**config.mk**
```make
export PLATFORM = asap7
export DESIGN_NAME = scale_gen_pipe
export DESIGN_NICKNAME = d
export VERILOG_FILES = /design/src/rtl/scale_gen_pipe.sv
export SDC_FILE = /design/constraint.sdc
export NUM_CORES = 1
export LEC_CHECK = 0
export ABC_AREA = 1
export BUFFER_PORTS_ARGS = -buffer_cell BUFx3_ASAP7_75t_R
export CAP_MARGIN = 20
export CORE_ASPECT_RATIO = 0.6
export CORE_UTILIZATION = 40
export CORNER = TC
export DETAILED_ROUTE_END_ITERATION = 10
export GPL_TIMING_DRIVEN = 0
export PLACE_DENSITY = 0.6
export REMOVE_ABC_BUFFERS = 1
export SLEW_MARGIN = 20
export SYNTH_ARGS = -nofsm -noshare
export SYNTH_HDL_FRONTEND = slang
export SYNTH_SLANG_ARGS = --single-unit
```
**constraint.sdc**
```tcl
# times in ps, capacitances in fF
create_clock -name clk -period 485 [get_ports clk]
set_input_delay 97 -clock clk [delete_from_list [all_inputs] [get_ports clk]]
set_output_delay 97 -clock clk [all_outputs]
set_load 5 [all_outputs]
```
**src/rtl/scale_gen_pipe.sv**
```systemverilog
// Multi-lane 2-stage pre-scale generator (gemm/div/exp/log) with valid/ready back-pressure.
// Define SCALE_LUT_PROG_EN to make the exp LUT writable flops instead of a constant ROM.
`timescale 1ns/1ps
module scale_gen_pipe #(
  parameter int MUL_BW = 16,
  parameter int FRA_BW = 10,
  parameter int INT_BW = 5,
  parameter int LANES  = 4
) (
  input  logic                      clk,
  input  logic                      rst_n,
  input  logic                      in_valid,
  output logic                      in_ready,
  input  logic [1:0]                gemm_uno,
  input  logic [LANES*MUL_BW-1:0]   x_i,
  input  logic [LANES*MUL_BW-1:0]   y_i,
  output logic                      out_valid,
  input  logic                      out_ready,
  output logic [LANES*MUL_BW-1:0]   scale_o,
  output logic [LANES-1:0]          div0_o
`ifdef SCALE_LUT_PROG_EN
  ,
  input  logic                      lut_wr_en,
  input  logic [INT_BW-1:0]         lut_wr_addr,
  input  logic [MUL_BW-1:0]         lut_wr_data
`endif
);

  localparam int DEPTH = 1 << INT_BW;
  localparam int EW    = $clog2(MUL_BW) + 1;
  localparam int WW    = MUL_BW + FRA_BW;
  localparam logic [MUL_BW-1:0] MAX_POS = {1'b0, {(MUL_BW-1){1'b1}}};
  localparam logic [MUL_BW-1:0] MAX_NEG = {1'b1, {(MUL_BW-1){1'b0}}};
  localparam logic [1:0] MODE_GEMM = 2'b00;
  localparam logic [1:0] MODE_DIV  = 2'b01;
  localparam logic [1:0] MODE_EXP  = 2'b10;
  localparam logic [1:0] MODE_LOG  = 2'b11;

  // round(e^k * 2^FRA_BW), clamped to [0, max positive]
  function automatic logic [MUL_BW-1:0] exp_default(input int k);
    real r;
    logic [MUL_BW-1:0] res;
    r = $exp($itor(k)) * $itor(1 << FRA_BW);
    if (r >= $itor((1 << (MUL_BW-1)) - 1)) res = MAX_POS;
    else if (r < 0.5)                       res = '0;
    else                                    res = MUL_BW'($rtoi(r + 0.5));
    exp_default = res;
  endfunction

  logic [MUL_BW-1:0] lut [DEPTH];

  for (genvar g = 0; g < DEPTH; g++) begin : g_lut
    localparam logic [MUL_BW-1:0] DEF = exp_default((g >= DEPTH/2) ? g - DEPTH : g);
`ifdef SCALE_LUT_PROG_EN
    logic [MUL_BW-1:0] entry_q;
    always_ff @(posedge clk or negedge rst_n) begin
      if (!rst_n)                                              entry_q <= DEF;
      else if (lut_wr_en && (lut_wr_addr == INT_BW'(g)))      entry_q <= lut_wr_data;
    end
    assign lut[g] = entry_q;
`else
    assign lut[g] = DEF;
`endif
  end

  logic                         s1_valid_q;
  logic [1:0]                   s1_mode_q;
  logic [LANES-1:0][EW-1:0]     s1_e_d, s1_e_q;
  logic [LANES-1:0][INT_BW-1:0] s1_idx_d, s1_idx_q;
  logic [LANES-1:0]             s1_zero_d, s1_zero_q;
  logic [LANES*MUL_BW-1:0]      s1_y_q;
  logic                         out_valid_q;
  logic [LANES*MUL_BW-1:0]      scale_d, scale_q;
  logic [LANES-1:0]             div0_d, div0_q;
  logic                         s2_en;

  // S2 can take a new beat when empty or being consumed this cycle
  assign s2_en    = ~out_valid_q | out_ready;
  assign in_ready = ~s1_valid_q | s2_en;

  always_comb begin : s1_decode
    logic [MUL_BW-1:0] x, m;
    int p;
    x = '0;
    m = '0;
    p = 0;
    s1_e_d    = '0;
    s1_idx_d  = '0;
    s1_zero_d = '0;
    for (int l = 0; l < LANES; l++) begin
      x = x_i[l*MUL_BW +: MUL_BW];
      if (x == MAX_NEG)      m = MAX_POS;
      else if (x[MUL_BW-1])  m = ~x + MUL_BW'(1);
      else                   m = x;
      p = 0;
      for (int b = 0; b < MUL_BW; b++) if (m[b]) p = b;
      s1_e_d[l]    = EW'(p - (FRA_BW - 1));
      s1_idx_d[l]  = x[FRA_BW+INT_BW-1 : FRA_BW];
      s1_zero_d[l] = (m == '0);
    end
  end

  always_ff @(posedge clk or negedge rst_n) begin
    if (!rst_n) begin
      s1_valid_q <= 1'b0;
      s1_mode_q  <= '0;
      s1_e_q     <= '0;
      s1_idx_q   <= '0;
      s1_zero_q  <= '0;
      s1_y_q     <= '0;
    end else if (in_ready) begin
      s1_valid_q <= in_valid;
      if (in_valid) begin
        s1_mode_q <= gemm_uno;
        s1_e_q    <= s1_e_d;
        s1_idx_q  <= s1_idx_d;
        s1_zero_q <= s1_zero_d;
        s1_y_q    <= y_i;
      end
    end
  end

  always_comb begin : s2_compute
    logic [MUL_BW-1:0] y;
    logic [EW-1:0]     e, sl;
    logic [WW-1:0]     wide;
    y       = '0;
    e       = '0;
    sl      = '0;
    wide    = '0;
    scale_d = '0;
    div0_d  = '0;
    for (int l = 0; l < LANES; l++) begin
      y = s1_y_q[l*MUL_BW +: MUL_BW];
      e = s1_e_q[l];
      case (s1_mode_q)
        MODE_GEMM: scale_d[l*MUL_BW +: MUL_BW] = '0;
        MODE_LOG:  scale_d[l*MUL_BW +: MUL_BW] = '1;
        MODE_EXP:  scale_d[l*MUL_BW +: MUL_BW] = lut[s1_idx_q[l]];
        MODE_DIV: begin
          if (s1_zero_q[l]) begin
            div0_d[l] = 1'b1;
          end else if (!e[EW-1]) begin
            scale_d[l*MUL_BW +: MUL_BW] = $signed(y) >>> e;
          end else begin
            // widen, shift left, then saturate if bits above the sign were lost
            sl   = ~e + EW'(1);
            wide = {{FRA_BW{y[MUL_BW-1]}}, y} << sl;
            if ((&wide[WW-1:MUL_BW-1]) || ~(|wide[WW-1:MUL_BW-1]))
              scale_d[l*MUL_BW +: MUL_BW] = wide[MUL_BW-1:0];
            else
              scale_d[l*MUL_BW +: MUL_BW] = wide[WW-1] ? MAX_NEG : MAX_POS;
          end
        end
      endcase
    end
  end

  always_ff @(posedge clk or negedge rst_n) begin
    if (!rst_n) begin
      out_valid_q <= 1'b0;
      scale_q     <= '0;
      div0_q      <= '0;
    end else if (s2_en) begin
      out_valid_q <= s1_valid_q;
      if (s1_valid_q) begin
        scale_q <= scale_d;
        div0_q  <= div0_d;
      end
    end
  end

  assign out_valid = out_valid_q;
  assign scale_o   = scale_q;
  assign div0_o    = div0_q;

endmodule
```
**asap7_excerpts/config.mk**
```make
# From asap7/config.mk (excerpt)
# The design's config.mk overrides what is set with ?=.
export DONT_USE_CELLS          = *x1p*_ASAP7* *xp*_ASAP7*
export DONT_USE_CELLS          += SDF* ICG*
export IO_PLACER_H             ?= M4
export IO_PLACER_V             ?= M5
export MIN_ROUTING_LAYER       ?= M2
export MIN_CLK_ROUTING_LAYER   ?= M4
export MAX_ROUTING_LAYER       ?= M7
```
**asap7_excerpts/tech.lef**
```lef
# From asap7/lef/asap7_tech_1x_201209.lef (excerpt)
LAYER M1
  TYPE ROUTING ;
  DIRECTION VERTICAL ;
  PITCH 0.036 ;
  WIDTH 0.018 ;
END M1
LAYER M2
  TYPE ROUTING ;
  DIRECTION HORIZONTAL ;
  WIDTH 0.018 ;
  PITCH 0.045 0.036 ;
END M2
LAYER M3
  TYPE ROUTING ;
  DIRECTION VERTICAL ;
  PITCH 0.036 ;
  WIDTH 0.018 ;
END M3
LAYER M4
  TYPE ROUTING ;
  DIRECTION HORIZONTAL ;
  PITCH 0.048 ;
  WIDTH 0.024 ;
END M4
LAYER M5
  TYPE ROUTING ;
  DIRECTION VERTICAL ;
  PITCH 0.048 ;
  WIDTH 0.024 ;
END M5
LAYER M6
  TYPE ROUTING ;
  DIRECTION HORIZONTAL ;
  PITCH 0.064 ;
  WIDTH 0.032 ;
END M6
LAYER M7
  TYPE ROUTING ;
  DIRECTION VERTICAL ;
  PITCH 0.064 ;
  WIDTH 0.032 ;
  TYPE ROUTING ;
  DIRECTION VERTICAL ;
END M7
# From asap7/lef/asap7sc7p5t_28_R_1x_220121a.lef (excerpt)
SITE asap7sc7p5t
  CLASS CORE ;
  SIZE 0.054 BY 0.270 ;
END asap7sc7p5t
```
**asap7_excerpts/setRC.tcl**
```tcl
# From asap7/setRC.tcl (excerpt)
# Resistance in kohm and capacitance in fF, per um of wire. Final timing uses extracted values instead.
set_layer_rc -layer M2 -resistance 4.62311E-02 -capacitance 1.84542E-01
set_layer_rc -layer M3 -resistance 3.63251E-02 -capacitance 1.53955E-01
set_layer_rc -layer M4 -resistance 2.03083E-02 -capacitance 1.89434E-01
set_layer_rc -layer M5 -resistance 1.93005E-02 -capacitance 1.71593E-01
set_layer_rc -layer M6 -resistance 1.18619E-02 -capacitance 1.76146E-01
set_layer_rc -layer M7 -resistance 1.25311E-02 -capacitance 1.47030E-01
set_wire_rc -signal -resistance 3.23151E-02 -capacitance 1.73323E-01
set_wire_rc -clock -resistance 5.13971E-02 -capacitance 1.44549E-01
```
**asap7_excerpts/cells.lib**
```liberty
/* An excerpt, not the whole library; the values are those that the flow read. It holds, for a
   selection of cell families, the type with the most total area after synthesis (run 1). Some cells
   of the worst setup path after synthesis (run 1) are included. Delay tables are given for some
   arcs of that path. Further tables are examples, with their first few index points only. All files
   have the units and conditions of the first. Everything else is left out. */
/* asap7/lib/NLDM/asap7sc7p5t_AO_RVT_TT_nldm_211120.lib.gz */
library (asap7sc7p5t_AO_RVT_TT_nldm_211120) {
  delay_model : table_lookup;
  capacitive_load_unit (1,ff);
  leakage_power_unit : "1pW";
  time_unit : "1ps";
  voltage_unit : "1V";
  nom_temperature : 25;
  nom_voltage : 0.7;
  operating_conditions (PVT_0P7V_25C) {
    process : 1;
    temperature : 25;
    voltage : 0.7;
  }
  lu_table_template (delay_template_7x7_x1) {
    variable_1 : input_net_transition;
    variable_2 : total_output_net_capacitance;
  }
  cell (AOI21x1_ASAP7_75t_R) {
    area : 0.11664;
    pin (Y) {
      direction : output;
      function : "(!A1 * !B) + (!A2 * !B)";
      timing () {
        related_pin : "A1";
        timing_sense : negative_unate;
        timing_type : combinational;
        cell_rise (delay_template_7x7_x1) {
          index_1 ("5, 10, 20, 40, 80, 160, 320");
          index_2 ("0.36, 0.72, 1.44, 2.88, 5.76, 11.52, 23.04");
          values ( \
            "8.22399, 9.76198, 12.7172, 18.4167, 29.631, 51.928, 96.4664", \
            "9.4793, 11.0027, 13.9756, 19.7324, 31.0021, 53.3398, 97.9314", \
            "11.3523, 13.1862, 16.4899, 22.2574, 33.635, 56.0495, 100.545", \
            "14.0244, 16.2676, 20.1967, 27.066, 38.7575, 61.2457, 105.968", \
            "17.652, 20.5983, 25.655, 34.1031, 48.176, 71.9546, 116.575", \
            "22.6712, 26.352, 33.1994, 44.1674, 61.6613, 90.2957, 138.16", \
            "30.0148, 35.0415, 43.6457, 58.3242, 81.2766, 117.094, 175.025" \
          );
        }
      }
    }
    pin (A1) {
      direction : input;
      capacitance : 1.11252;
    }
    pin (A2) {
      direction : input;
      capacitance : 0.963289;
    }
    pin (B) {
      direction : input;
      capacitance : 1.13437;
    }
  }
}
/* asap7/lib/NLDM/asap7sc7p5t_SEQ_RVT_TT_nldm_220123.lib */
library (asap7sc7p5t_SEQ_RVT_TT_nldm_220123) {
  power_lut_template (passive_power_template_7x1) {
    variable_1 : input_transition_time;
  }
  cell (DFFASRHQNx1_ASAP7_75t_R) {
    area : 0.37908;
    leakage_power () {
      value : 288.555;
    }
    pin (QN) {
      direction : output;
      function : "IQN";
    }
    pin (CLK) {
      direction : input;
      capacitance : 0.462899;
      internal_power () {
        when : "(!D * !RESETN * !SETN * !QN)";
        rise_power (passive_power_template_7x1) {
          index_1 ("5, 10, 20");
          values ( \
            "0.267014, 0.264108, 0.259228" \
          );
        }
      }
    }
    pin (D) {
      direction : input;
      capacitance : 0.561679;
    }
    pin (RESETN) {
      direction : input;
      capacitance : 0.73979;
    }
    pin (SETN) {
      direction : input;
      capacitance : 1.07945;
    }
    ff (IQN,IQNN) {
      clear : "!SETN";
      clocked_on : "CLK";
      next_state : "!D";
      preset : "!RESETN";
    }
  }
}
/* asap7/lib/NLDM/asap7sc7p5t_SIMPLE_RVT_TT_nldm_211120.lib.gz */
library (asap7sc7p5t_SIMPLE_RVT_TT_nldm_211120) {
  lu_table_template (delay_template_7x7_x1) {
    variable_1 : input_net_transition;
    variable_2 : total_output_net_capacitance;
  }
  cell (NAND2x1_ASAP7_75t_R) {
    area : 0.08748;
    leakage_power () {
      value : 91.2355;
    }
    pin (Y) {
      direction : output;
      function : "(!A) + (!B)";
    }
    pin (A) {
      direction : input;
      capacitance : 0.990183;
    }
    pin (B) {
      direction : input;
      capacitance : 0.990331;
    }
  }
  cell (NOR2x1_ASAP7_75t_R) {
    area : 0.08748;
    leakage_power () {
      value : 82.0628;
    }
    pin (Y) {
      direction : output;
      function : "(!A * !B)";
      timing () {
        related_pin : "A";
        timing_sense : negative_unate;
        timing_type : combinational;
        cell_rise (delay_template_7x7_x1) {
          index_1 ("5, 10, 20, 40, 80, 160, 320");
          index_2 ("0.72, 1.44, 2.88, 5.76, 11.52, 23.04, 46.08");
          values ( \
            "9.49606, 12.3667, 18.0219, 29.2492, 51.6506, 96.4158, 185.878", \
            "11.0345, 13.9278, 19.6124, 30.8605, 53.2708, 98.0424, 187.542", \
            "13.4771, 16.6966, 22.4117, 33.688, 56.1423, 100.93, 190.424", \
            "16.7342, 20.6124, 27.3509, 39.1046, 61.6119, 106.296, 196.011", \
            "20.8504, 25.9927, 34.468, 48.3573, 72.3288, 116.989, 206.751", \
            "25.2769, 32.434, 43.7216, 61.7229, 90.5384, 138.6, 228.136", \
            "29.8446, 39.6717, 55.2448, 79.5158, 115.908, 174.668, 271.132" \
          );
        }
      }
    }
    pin (A) {
      direction : input;
      capacitance : 1.00136;
    }
    pin (B) {
      direction : input;
      capacitance : 1.01718;
    }
  }
}
```
# Word level (Yosys, flattened, before mapping)
# Memory sizes are Yosys's and may differ from the RTL's.
# Cells that the tools add are included.
# totals
register_bits	180
mem_bits_ro	2048
inputBits	134
out_inout_bits	70
word_cells	193
memories	4
# op_classes
add_sub_neg	12
order_cmp	4
n_eq_ne	7
shift	8
muxes	104
bitwise_logic	20
reduce_logical	19
# memory_table
memory	words	width	read_ports	rd_ports_with_merged_regs	write_ports	line_no	text
(no name shown)	32	16	1	0	0	139	MODE_EXP: scale_d[l*MUL_BW +: MUL_BW] = lut[s1_idx_q[l]];
(no name shown)	32	16	1	0	0	139	
(no name shown)	32	16	1	0	0	139	
(no name shown)	32	16	1	0	0	139	
# op_table
operator	count
$mux W16	32
$mux W5	56
$pmux W16 S4	4
$shl A26 B5 Y26	4
$add A16 B1 Y16 const B	4
$eq A16 B16 Y1 const B	4
$logic_not A16 Y1	4
$not A16 Y16	4
$sshr A16 B5 Y16	4
$reduce_and A11 Y1	4
$reduce_or A11 Y1	4
$ge A6 B6 Y1 const B	4
$not A5 Y6	4
$add A5 B1 Y5 const B	4
$not A5 Y5	4
$sub A5 B5 Y5 const B	4
$mux W1	12
$not A1 Y1	6
$eq A2 B2 Y1 const B	2
$logic_or A1 B1 Y1	4
$reduce_and A2 Y1	2
$eq A2 B1 Y1 const B	1
$logic_not A2 Y1	1
$or A1 B1 Y1	2

# Depth between registers and ports, before layout
# Gate-level depths: netlist (run 1).
# depth
depth_word	20
mapped_depth	21
ltp_nobuf	19

# Least setup slack after synthesis (run 1)
# No wires, ideal clock.
# synth_path
kind	input to register
startpoint	in x_i[47]
endpoint	reg s1_e_q[12] (netlist bit)
setup_ps	19.5
t_arrival_ps	450.2
t_required_ps	465.5
slack_ps	15.3
path_stages	16
n_path_buf	1
path_cell_list	BUFx2 INVx2 NOR2x1 NAND2x1 NOR2x1 NAND2x1 INVx1 NOR2x1 AND2x2 OAI21x1 AOI21x1 OAI21x1 NAND2x1 NOR2x1 XOR2x2 AO21x1
# synth_via
elab_chain_cells	18
word_cells_on_any_way	21
classes_between	add/sub (2); eq/ne (1); mux (17); bitwise (1)
# synth_lines
item	line_no	text
start, declared	15	input logic [LANES*MUL_BW-1:0] x_i,
$eq A16 B16 Y1 or $mux W16 (tied branches)	92, 93	
$mux W16 (*)	92	if (x == MAX_NEG) m = MAX_POS;
$mux W1	96	for (int b = 0; b < MUL_BW; b++) if (m[b]) p = b;
$mux W5 (13 in series)	96	
$mux W5 (*)	96	
$sub A5 B5 Y5 (*)	97	s1_e_d[l] = EW'(p - (FRA_BW - 1));
end signal, assigned	107	s1_e_q <= '0;
end signal, assigned	115	s1_e_q <= s1_e_d;
end, declared	68	logic [LANES-1:0][EW-1:0] s1_e_d, s1_e_q;
# Mark *: on every way between the ends. The rest lies on a longest branch, timed or not.
# A chain may end at the register's enable or synchronous reset.

# Final worst setup path (run 1)
# layout_path
startpoint	reg s1_e_q[0] (netlist bit)
endpoint	reg scale_q[5] (netlist: scale_o[5])
# layout_via
elab_chain_cells	10
word_cells_on_any_way	13
classes_between	add/sub (1); shift (2); mux (5); bitwise (2); reduce/logical (3)
# layout_lines
item	line_no	text
$not A5 Y5	147	sl = ~e + EW'(1);
$add A5 B1 Y5	147	
$shl A26 B5 Y26	148	wide = {{FRA_BW{y[MUL_BW-1]}}, y} << sl;
$reduce_or A11 Y1	149	if ((&wide[WW-1:MUL_BW-1]) || ~(|wide[WW-1:MUL_BW-1]))
$not A1 Y1	149	
$logic_or A1 B1 Y1	149	
$mux W16	149	
$mux W16 (*)	143	end else if (!e[EW-1]) begin
$mux W16 (*)	141	if (s1_zero_q[l]) begin
$pmux W16 S4 (*)	136	case (s1_mode_q)
end signal, assigned	167	scale_q <= scale_d;
end, declared	73	logic [LANES*MUL_BW-1:0] scale_d, scale_q;
# Marked as above.

# Use of the excerpt's cells after synthesis (run 1)
# synth_cell_usage
cell_type	count	total_area_um2
DFFASRHQNx1	180	68.234
NOR2x1	510	44.615
NAND2x1	392	34.292
AOI21x1	265	30.910
other types (37)	1759	162.144
total	3106	340.195

# Worst setup path after synthesis (run 1), arc by arc
# No wires, ideal clock.
# synth_path_start
kind	input to register
port_arrival_ps	97.0
# synth_path_arcs
cell_type	arc	edge_in_out	in_slew_ps	fanout	output_load_fF	cell_delay_ps
BUFx2	A to Y	fall to fall	0.0	6	6.20	25.8
INVx2	A to Y	fall to rise	25.1	10	7.44	25.9
NOR2x1	B to Y	rise to fall	36.6	2	1.61	19.5
NAND2x1	B to Y	fall to rise	20.2	1	1.02	14.8
NOR2x1	B to Y	rise to fall	17.6	1	0.99	12.2
NAND2x1	B to Y	fall to rise	15.1	10	8.94	45.1
INVx1	A to Y	rise to fall	86.9	3	2.14	29.1
NOR2x1	A to Y	fall to rise	33.2	2	1.52	19.6
AND2x2	B to Y	rise to rise	21.0	2	1.73	25.1
OAI21x1	B to Y	rise to fall	13.2	1	1.11	11.9
AOI21x1	A1 to Y	fall to rise	15.4	1	0.95	13.2
OAI21x1	A2 to Y	rise to fall	16.7	1	0.99	11.3
NAND2x1	B to Y	fall to rise	13.4	3	3.13	21.3
NOR2x1	A to Y	rise to fall	34.5	3	2.53	24.8
XOR2x2	A to Y	fall to rise	27.3	1	0.56	36.6
AO21x1	A1 to Y	rise to rise	9.1	1	0.56	17.0
# synth_capture
t_arrival_ps	450.2
t_required_ps	465.5
slack_ps	15.3

==> impl_metrics.yaml, run 1 <==
run_status:
  status: "complete, but fails checks"
  violations: "setup timing"
critical_path:
  cp-start-kind: "flip-flop"
  crit_type: "flip-flop to flip-flop"
  worst_setup_path_end_kind: "flip-flop"
  cp_slowest_cell: "DFFASRHQNx1"
  worstPathCellList: "BUFx10 -> NAND2x2 -> NOR2x2 -> XOR2x2 -> BUFx6f -> OA21x2 -> BUFx3 -> AOI21x1 -> AOI21x1 -> NAND3x1 -> NOR2x1 -> NAND2x2 -> AOI21x1 -> BUFx3 -> AOI21x1 -> NOR2x1 -> OAI21x1"
  required_ps: 550
  cp_max_fo: 6
  cpMostUsedCell: "AOI21x1"
  critical_path.max_stage_delay_ps: 73
  rrSetupSlack_ps: -4
  path_buf_inv: 4
  cp_top_family: "buffers and inverters"
  cp.arrival_ps: 554
sta:
  fmax_mhz: 2044
  period_share: 1.009
  hold_violations: 0
  relSlewSlack: 0.2455
  slew_violations: 0
  post-route-min-period_ps: 489.3
  fin_worst_skew_ps: 9.719
  setup_viol: 8
  worstMarginPinSlew_ps: 241.4
  fin_ws_ps: -4.317
  fin_tns_setup_ps: -14.61
  rsz0062_at_grt: "true"
synthesis:
  synth.top_cell.area_share: 0.2006
  ys_warn_count: 1
  yosysSeqAreaShare: 0.2006
  synthTopCellsByCount: "NOR2x1, NAND2x1, AO21x1"
  syn_avg_cell_area_um2: 0.1095
  syn_area_um2: 340.2
  async_flop_share: 1.000
  synth-seq-cells: 180
  synth_top_flop_cell: "DFFASRHQNx1"
  post_synth_num_cell_types: 41
  yosys.area.top_type: "DFFASRHQNx1"
  synth.most_common_cell: "NOR2x1"
  syn_inst: 3106
  synth_area_leaders: "DFFASRHQNx1, NOR2x1, NAND2x1"
die:
  die_width_um: 39.65
  coreArea_um2: 842.3
  io_pins: 204
  dieArea_um2: 974.9
  die_y_um: 24.59
  start_util: 0.4039
  rows: 83
power_and_ir_drop:
  power.leakage_nw: 319.8
  powerDensity_mw_per_mm2: 9153
  vdd_ir_drop_max_v: 0.004635
clocking:
  cts_max_level: 4
  clkLatencyLatePin_ps: 88
  clk_path_buf_depth: 2
  cts-hold-fix-buffers: 0
  cts_tree: "built"
  clk_pin_slew_worst_paths_ps: 16
  cts_buffers: 17
  cts.sinks: 180
  root_buffer: "BUFx8"
global_route:
  grt_max_degree: 66
  grt_pass1_vias: 23820
  grt_overflow: 0
  grt_pass1_wl_um: 13610
  grt_usage: 0.1103
layout:
  area_delta_synth_final_pct: 19.57
  drive_above_1_share: 0.2647
  nNetsFinal: 3785
  stdcell_count: 3872
  n_antenna_cell: 0
  finalInstanceArea_um2: 406.8
flow_run:
  drv_cap: 0
detailed_routing:
  vias: 28930
  post_drt_wl_per_cell_um: 2.380
  viasPerCell: 7.471
  antenna_left: 0
  drtPass1Iterations: 6
  drt_wl_total_um: 9217
  drc_errors: 0
  dr.first_iter.drc_count: 592
placement:
  dp_cells: 3568
  pre_cts_slack_ps: -231.4
  placed_area_um2: 365.2
  portBuffers: 203
  gp_congestion: 0.5924
  hpwl_um: 6907
hold_path:
  min_path_type: "primary input to flip-flop"
==> worst reg2reg max path, stage by stage (launching register included) <==
cell,delay [ps]
DFFASRHQNx1,73
BUFx10,36
NAND2x2,24
NOR2x2,15
XOR2x2,42
BUFx6f,27
OA21x2,25
BUFx3,23
AOI21x1,12
AOI21x1,20
NAND3x1,25
NOR2x1,21
NAND2x2,18
AOI21x1,31
BUFx3,34
AOI21x1,14
NOR2x1,14
OAI21x1,15
==> report_power, final <==
| part | internal [mW] | total [mW] | switching, mW | leakage, nW |
|---|---|---|---|---|
| sequential | 0.475 | 0.555 | 0.0803 | 31.0 |
| combinational | 1.09 | 2.68 | 1.58 | 278 |
| clock | 0.282 | 0.493 | 0.211 | 10.9 |
==> final timing paths <==
kind | startpoint | to | depth (start not counted)
max | s1_e_q[0] | scale_o[5] | 17
min | out_ready | out_valid | 2
max reg2reg | s1_e_q[0] | scale_o[5] | 17
min reg2reg | scale_o[48] | scale_o[48] | 1
max in group asynchronous | rst_n | s1_y_q[31] | 3
min in group asynchronous | rst_n | scale_o[50] | 2
==> registers in the layout, indices dropped and copies added, names as in the netlist <==
register / count
scale_o: 64
s1_idx_q: 20
s1_mode_q: 2
div0_o: 4
s2_compute.e: 5
s1_e_q: 15
out_valid: 1
s1_valid_q: 1
s1_zero_q: 4
s1_y_q: 64
==> placed cells by master (no fill, tap or decap), drive strengths merged, types with 5 or more instances in the layout <==
| cell | n |
|---|---|
| OAI22 | 8 |
| DFFASRHQN | 180 |
| AOI21 | 265 |
| INV | 359 |
| AND2 | 135 |
| NAND3 | 38 |
| NOR2 | 517 |
| BUF | 519 |
| AOI211 | 7 |
| NAND2 | 401 |
| OR2 | 18 |
| AOI22 | 31 |
| XOR2 | 71 |
| OR4 | 8 |
| OA211 | 19 |
| AND3 | 68 |
| NOR3 | 24 |
| AO32 | 5 |
| AND4 | 7 |
| AO21 | 372 |
| OA21 | 91 |
| TIEHI | 180 |
| XNOR2 | 11 |
| OAI21 | 280 |
| OR3 | 39 |
==> routing by layer <==
metal  routed length, um  track usage
M4                  1200      0.03568
M3                  3588       0.1681
M6                     6            0
M5                   183      0.02005
M7                     0            0
M2                  4239       0.3243
==> cell type report <==
class,instances,area (um^2)
clock buffer,22,6.197
tap,208,6.065
multi-input combinational,2422,248.4
timing repair buffer,497,51.60
sequential,180,68.23
timing repair inverter,1,0.1166
inverter,352,16.48
clock inverter,10,1.823
fill,4635,435.5
tie,180,7.873
==> cells by family after synthesis <==
group / Yosys count / synth area share
DFF: 180 / 0.2006
other: 1 / 0.0001286
AOI/OAI and AO/OA: 1084 / 0.3408
xor gates and xnor gates: 64 / 0.03017
buffers and inverters: 526 / 0.08992
and+or+nand+nor: 1251 / 0.3384
==> metrics by stage <==
step	power [mW]	hold slack, ps	utilization
final	3.723	18.40	0.4829
after global routing	3.867	8.112	0.4829
after CTS	3.552	4.683	0.4658
after detailed placement	2.821	57.69	0.4336
after global placement	2.821	57.71	0.4238
after floorplan	2.447	55.80	-
==> what timing repair did <==
item / 4_1_cts / 5_1_grt
endpoints found under the setup margin: 64 / 59
pin swaps: 46 / 88
gates cloned: 21 / 10
resized for setup: 70 / 80
setup buffers: 138 / 107
Power figures use the tool's default switching activity.
==> inputs of run 2 (changes only) <==
MAX_ROUTING_LAYER = M5   (was not set)
==> impl_metrics.yaml, run 2 (synthesized netlist as in run 1, its figures left out) <==
run_status:
  status: "complete, but fails checks"
  violations: "setup timing"
critical_path:
  critical_path.max_stage_delay_ps: 73
  cp_top_family: "buffers and inverters"
  worst_setup_path_end_kind: "flip-flop"
  cpMostUsedCell: "AOI21x1"
  crit_type: "flip-flop to flip-flop"
  r2r_start: "s1_e_q[0]"
  cp_max_fo: 6
  rr_endpoint: "scale_o[3]"
  required_ps: 549
  cp.arrival_ps: 557
  worstPathCellList: "BUFx10 -> NAND2x2 -> NOR2x2 -> XOR2x2 -> BUFx6f -> OA21x2 -> BUFx3 -> AOI21x1 -> AOI21x1 -> NAND3x1 -> NOR2x1 -> NAND2x2 -> AOI21x1 -> BUFx3 -> AOI21x1 -> NOR2x1 -> OAI21x1"
  path_buf_inv: 4
  cp-start-kind: "flip-flop"
  rrSetupSlack_ps: -8
  reg2regPathDepth: 17
  cp_slowest_cell: "DFFASRHQNx1"
sta:
  fmax_mhz: 2030
  setup_viol: 6
  relSlewSlack: 0.2459
  slew_violations: 0
  fin_worst_skew_ps: 9.184
  post-route-min-period_ps: 492.7
  fin_ws_ps: -7.664
  timing.hold.ws_ps: 18.60
  hold_violations: 0
  rsz0062_at_grt: "true"
  worstMarginPinSlew_ps: 241.3
  period_share: 1.016
  fin_tns_setup_ps: -32.64
hold_path:
  holdPathEnd: "out_valid"
  min_path_type: "primary input to flip-flop"
  holdPathStages: 2
  hp-start: "out_ready"
die:
  rows: 83
  coreArea_um2: 842.3
  start_util: 0.4039
  die_y_um: 24.59
  dieArea_um2: 974.9
  die_width_um: 39.65
  io_pins: 204
detailed_routing:
  dr.first_iter.drc_count: 556
  viasPerCell: 7.410
  vias: 28740
  post_drt_wl_per_cell_um: 2.379
  antenna_left: 0
  drc_errors: 0
  drt_wl_total_um: 9224
  drtPass1Iterations: 4
placement:
  placed_area_um2: 365.2
  portBuffers: 203
  hpwl_um: 6907
  pre_cts_slack_ps: -231.6
  gp_congestion: 0.6588
global_route:
  grt_overflow: 0
  grt_usage: 0.1436
  grt_pass1_vias: 23800
  grt_pass1_wl_um: 13620
  grt_max_degree: 66
layout:
  finalInstanceArea_um2: 407.2
  area_delta_synth_final_pct: 19.69
  n_antenna_cell: 0
  nNetsFinal: 3791
  layout_commonest_cell: "NOR2x1"
  drive_above_1_share: 0.2668
  mostFrequentLayoutCells: "NOR2x1, BUFx3, AO21x1"
  fill_cells: 4626
clocking:
  cts_buffers: 17
  cts-hold-fix-buffers: 0
  clkLatencyLatePin_ps: 87
  cts_max_level: 4
  clk_path_buf_depth: 2
  clk_pin_slew_worst_paths_ps: 17
  cts_tree: "built"
  root_buffer: "BUFx8"
  cts.sinks: 180
power_and_ir_drop:
  powerDensity_mw_per_mm2: 9162
  power.leakage_nw: 320.1
  power_mw: 3.731
  vdd_ir_drop_max_v: 0.004509
flow_run:
  drv_cap: 0
==> run 2: cell count changes in the layout (fill, tap and decap cells not counted), moves of 2 or more <==
cell | before | now
BUFx3 | 385 | 390
BUFx4f | 5 | 8
INVx1 | 317 | 314
INVx2 | 21 | 23
INVx4 | 8 | 10
XOR2x1 | 12 | 10
==> run 2: worst max-delay path by stage <==
stage / slack (ps) / from / depth (start not counted) / to
2_1_floorplan: -788 / out_ready / 5 / s1_zero_q[0]
3_3_place_gp: -1229 / out_ready / 6 / s1_zero_q[2]
3_5_place_dp: -232 / s2_compute.e[0] / 18 / scale_o[51]
4_1_cts: 0.2 / s1_e_q[10] / 15 / scale_o[41]
5_1_grt: -23 / s1_e_q[0] / 18 / scale_o[5]
6_report: -8 / s1_e_q[0] / 17 / scale_o[3]
==> run 2: power breakdown <==
group          internal (mW)  switching (mW)
combinational           1.10            1.59
clock                  0.282           0.211
sequential             0.475          0.0807
total                   1.85            1.88
==> run 2: area by class of cell <==
type	count	area (um^2)	share of cell area
repair buffers	502	51.88	0.1274
flip-flops and latches	180	68.23	0.1676
inverters	352	16.55	0.04064
well taps	208	6.065	0.01490
clock inverters	10	1.823	0.004476
multi-input cells	2422	248.4	0.6100
repair inverters	2	0.2041	0.0005013
tie cells	180	7.873	0.01934
clock buffers	22	6.197	0.01522
==> run 2: stage by stage <==
step	util	instances
after floorplan	-	3111
after global placement	0.4238	3522
after detailed placement	0.4336	3568
after CTS	0.4659	3756
after global routing	0.4835	3878
final	0.4835	3878
==> run 2: layer usage <==
metal | routed length (um) | share of wire | up-vias | global-route usage
M7 | 0 | 0 | - | -
M5 | 164 | 0.018 | 0 | 0.01867
M4 | 1208 | 0.13 | 150 | 0.03470
M3 | 3601 | 0.39 | 1790 | 0.1691
M2 | 4250 | 0.46 | 15700 | 0.3256
M6 | 0 | 0 | 0 | -
M1 | - | - | 11100 | -
==> run 2: timing repair <==
action | CTS | global route
resized for setup | 70 | 87
setup endpoints to repair | 64 | 59
pin swaps | 46 | 90
gates cloned | 21 | 11
setup buffers | 139 | 111
==> inputs of run 3 (changes only) <==
GPL_TIMING_DRIVEN = not set   (was 0)
==> impl_metrics.yaml, run 3 (synthesized netlist as in run 1, its figures left out) <==
run_status:
  status: "completed"
critical_path:
  rr_endpoint: "scale_o[33]"
  r2r_start: "s1_e_q[12]"
  worstPathCellList: "NAND3x1 -> BUFx3 -> XOR2x2 -> BUFx6f -> NAND2x1 -> AOI21x1 -> NOR2x1 -> NAND2x1 -> NOR2x1 -> NAND2x1 -> NAND2x1 -> BUFx6f -> NAND2x1 -> AOI21x1 -> OAI21x1 -> AOI21x1"
  path_buf_inv: 3
  cp_max_fo: 21
  cpMostUsedCell: "NAND2x1"
  cp_top_family: "simple AND/OR/NAND/NOR gates"
  cp-start-kind: "flip-flop"
  cp.arrival_ps: 531
  rrSetupSlack_ps: 13
  required_ps: 545
  critical_path.max_stage_delay_ps: 75
  worst_setup_path_end_kind: "flip-flop"
  cp_slowest_cell: "DFFASRHQNx1"
  crit_type: "flip-flop to flip-flop"
  reg2regPathDepth: 16
sta:
  post-route-min-period_ps: 471.7
  fin_ws_ps: 13.31
  hold_violations: 0
  period_share: 0.9726
  slew_violations: 0
  fin_tns_setup_ps: 0
  timing.hold.ws_ps: 17.40
  relSlewSlack: 0.3490
  setup_viol: 0
  worstMarginPinSlew_ps: 208.3
  fmax_mhz: 2120
  fin_worst_skew_ps: 14.38
global_route:
  grt_overflow: 0
  grt_pass1_vias: 23610
  grt_pass1_wl_um: 13290
  grt_usage: 0.1397
  grt_max_degree: 96
placement:
  pre_cts_slack_ps: -13.95
  portBuffers: 203
  dp_cells: 3683
  hpwl_um: 7227
  gp_congestion: 0.6843
layout:
  nNetsFinal: 3646
  area_delta_synth_final_pct: 13.04
  drive_above_1_share: 0.2225
  mostFrequentLayoutCells: "NOR2x1, NAND2x1, AO21x1"
  layout_commonest_cell: "NOR2x1"
  fill_cells: 4618
  stdcell_count: 3732
  n_antenna_cell: 0
die:
  io_pins: 204
  dieArea_um2: 974.9
  rows: 83
  die_width_um: 39.65
  start_util: 0.4039
  coreArea_um2: 842.3
  die_y_um: 24.59
detailed_routing:
  drtPass1Iterations: 4
  dr.first_iter.drc_count: 560
  m3_length_um: 3342
  drc_errors: 0
  wl_m2_um: 4285
  wl_m4_um: 980
  drt_wl_total_um: 8775
  antenna_left: 0
  viasPerCell: 7.431
  vias: 27730
  post_drt_wl_per_cell_um: 2.351
clocking:
  root_buffer: "BUFx8"
  cts-hold-fix-buffers: 0
  clk_path_buf_depth: 2
  cts_max_level: 4
  clk_pin_slew_worst_paths_ps: 15
  cts.sinks: 180
  cts_buffers: 17
  clkLatencyLatePin_ps: 91
  cts_tree: "built"
hold_path:
  hp-start: "out_ready"
  holdPathEnd: "out_valid"
  min_path_type: "primary input to flip-flop"
  holdPathStages: 2
power_and_ir_drop:
  powerDensity_mw_per_mm2: 8996
  power_mw: 3.460
  power.leakage_nw: 291.1
  vdd_ir_drop_max_v: 0.003932
flow_run:
  drv_cap: 0
-- run 3: power breakdown --
part	switching, mW	total [mW]	leakage (nW)	internal, mW
clock	0.202	0.472	10.4	0.270
combinational	1.50	2.44	250	0.936
sequential	0.0734	0.549	31.0	0.475
-- run 3: final cells by class --
type	count	area [um^2]	area share
multi-input cells	2400	242.2	0.6299
flip-flops and latches	180	68.23	0.1774
repair buffers	381	37.27	0.09691
inverters	352	15.83	0.04117
tie cells	180	7.873	0.02047
well taps	208	6.065	0.01577
clock buffers	22	6.007	0.01562
clock inverters	9	1.064	0.002768
-- run 3: repair_timing --
item / in CTS / in global routing
pin swaps: 1 / 18
gates resized for setup: 1 / 27
endpoints found under the setup margin: 15 / 39
gates cloned: 0 / 1
endpoints found under the hold margin: 0 / 0
setup buffers: 2 / 15
-- run 3: stage by stage --
| stage | utilization | cell area, um^2 |
|---|---|---|
| 5_1_grt | 0.4566 | 384.6 |
| 3_5_place_dp | 0.4443 | 374.3 |
| 3_3_place_gp | 0.4443 | 374.3 |
| 6_report | 0.4566 | 384.6 |
| 4_1_cts | 0.4531 | 381.6 |
| 2_1_floorplan | - | 333.1 |
-- run 3: how the worst max path moves through the flow --
stage / startpoint / endpoint / slack [ps] / depth (start not counted)
2_1_floorplan: out_ready / s1_zero_q[0] / -788 / 5
3_3_place_gp: s1_e_q[5] / scale_o[19] / -8 / 17
3_5_place_dp: s1_e_q[5] / scale_o[19] / -14 / 17
4_1_cts: s2_compute.e[0] / scale_o[58] / 0.2 / 16
5_1_grt: s1_e_q[0] / scale_o[10] / -0.5 / 18
6_report: s1_e_q[12] / scale_o[33] / 13 / 16
-- run 3: routing by layer --
metal,vias to the layer above,GRT usage,part of all wire
M6,0,-,0
M5,0,0.01883,0.019
M2,15200,0.3192,0.49
M3,1570,0.1604,0.38
M1,10800,-,-
M7,-,-,0
M4,160,0.03560,0.11
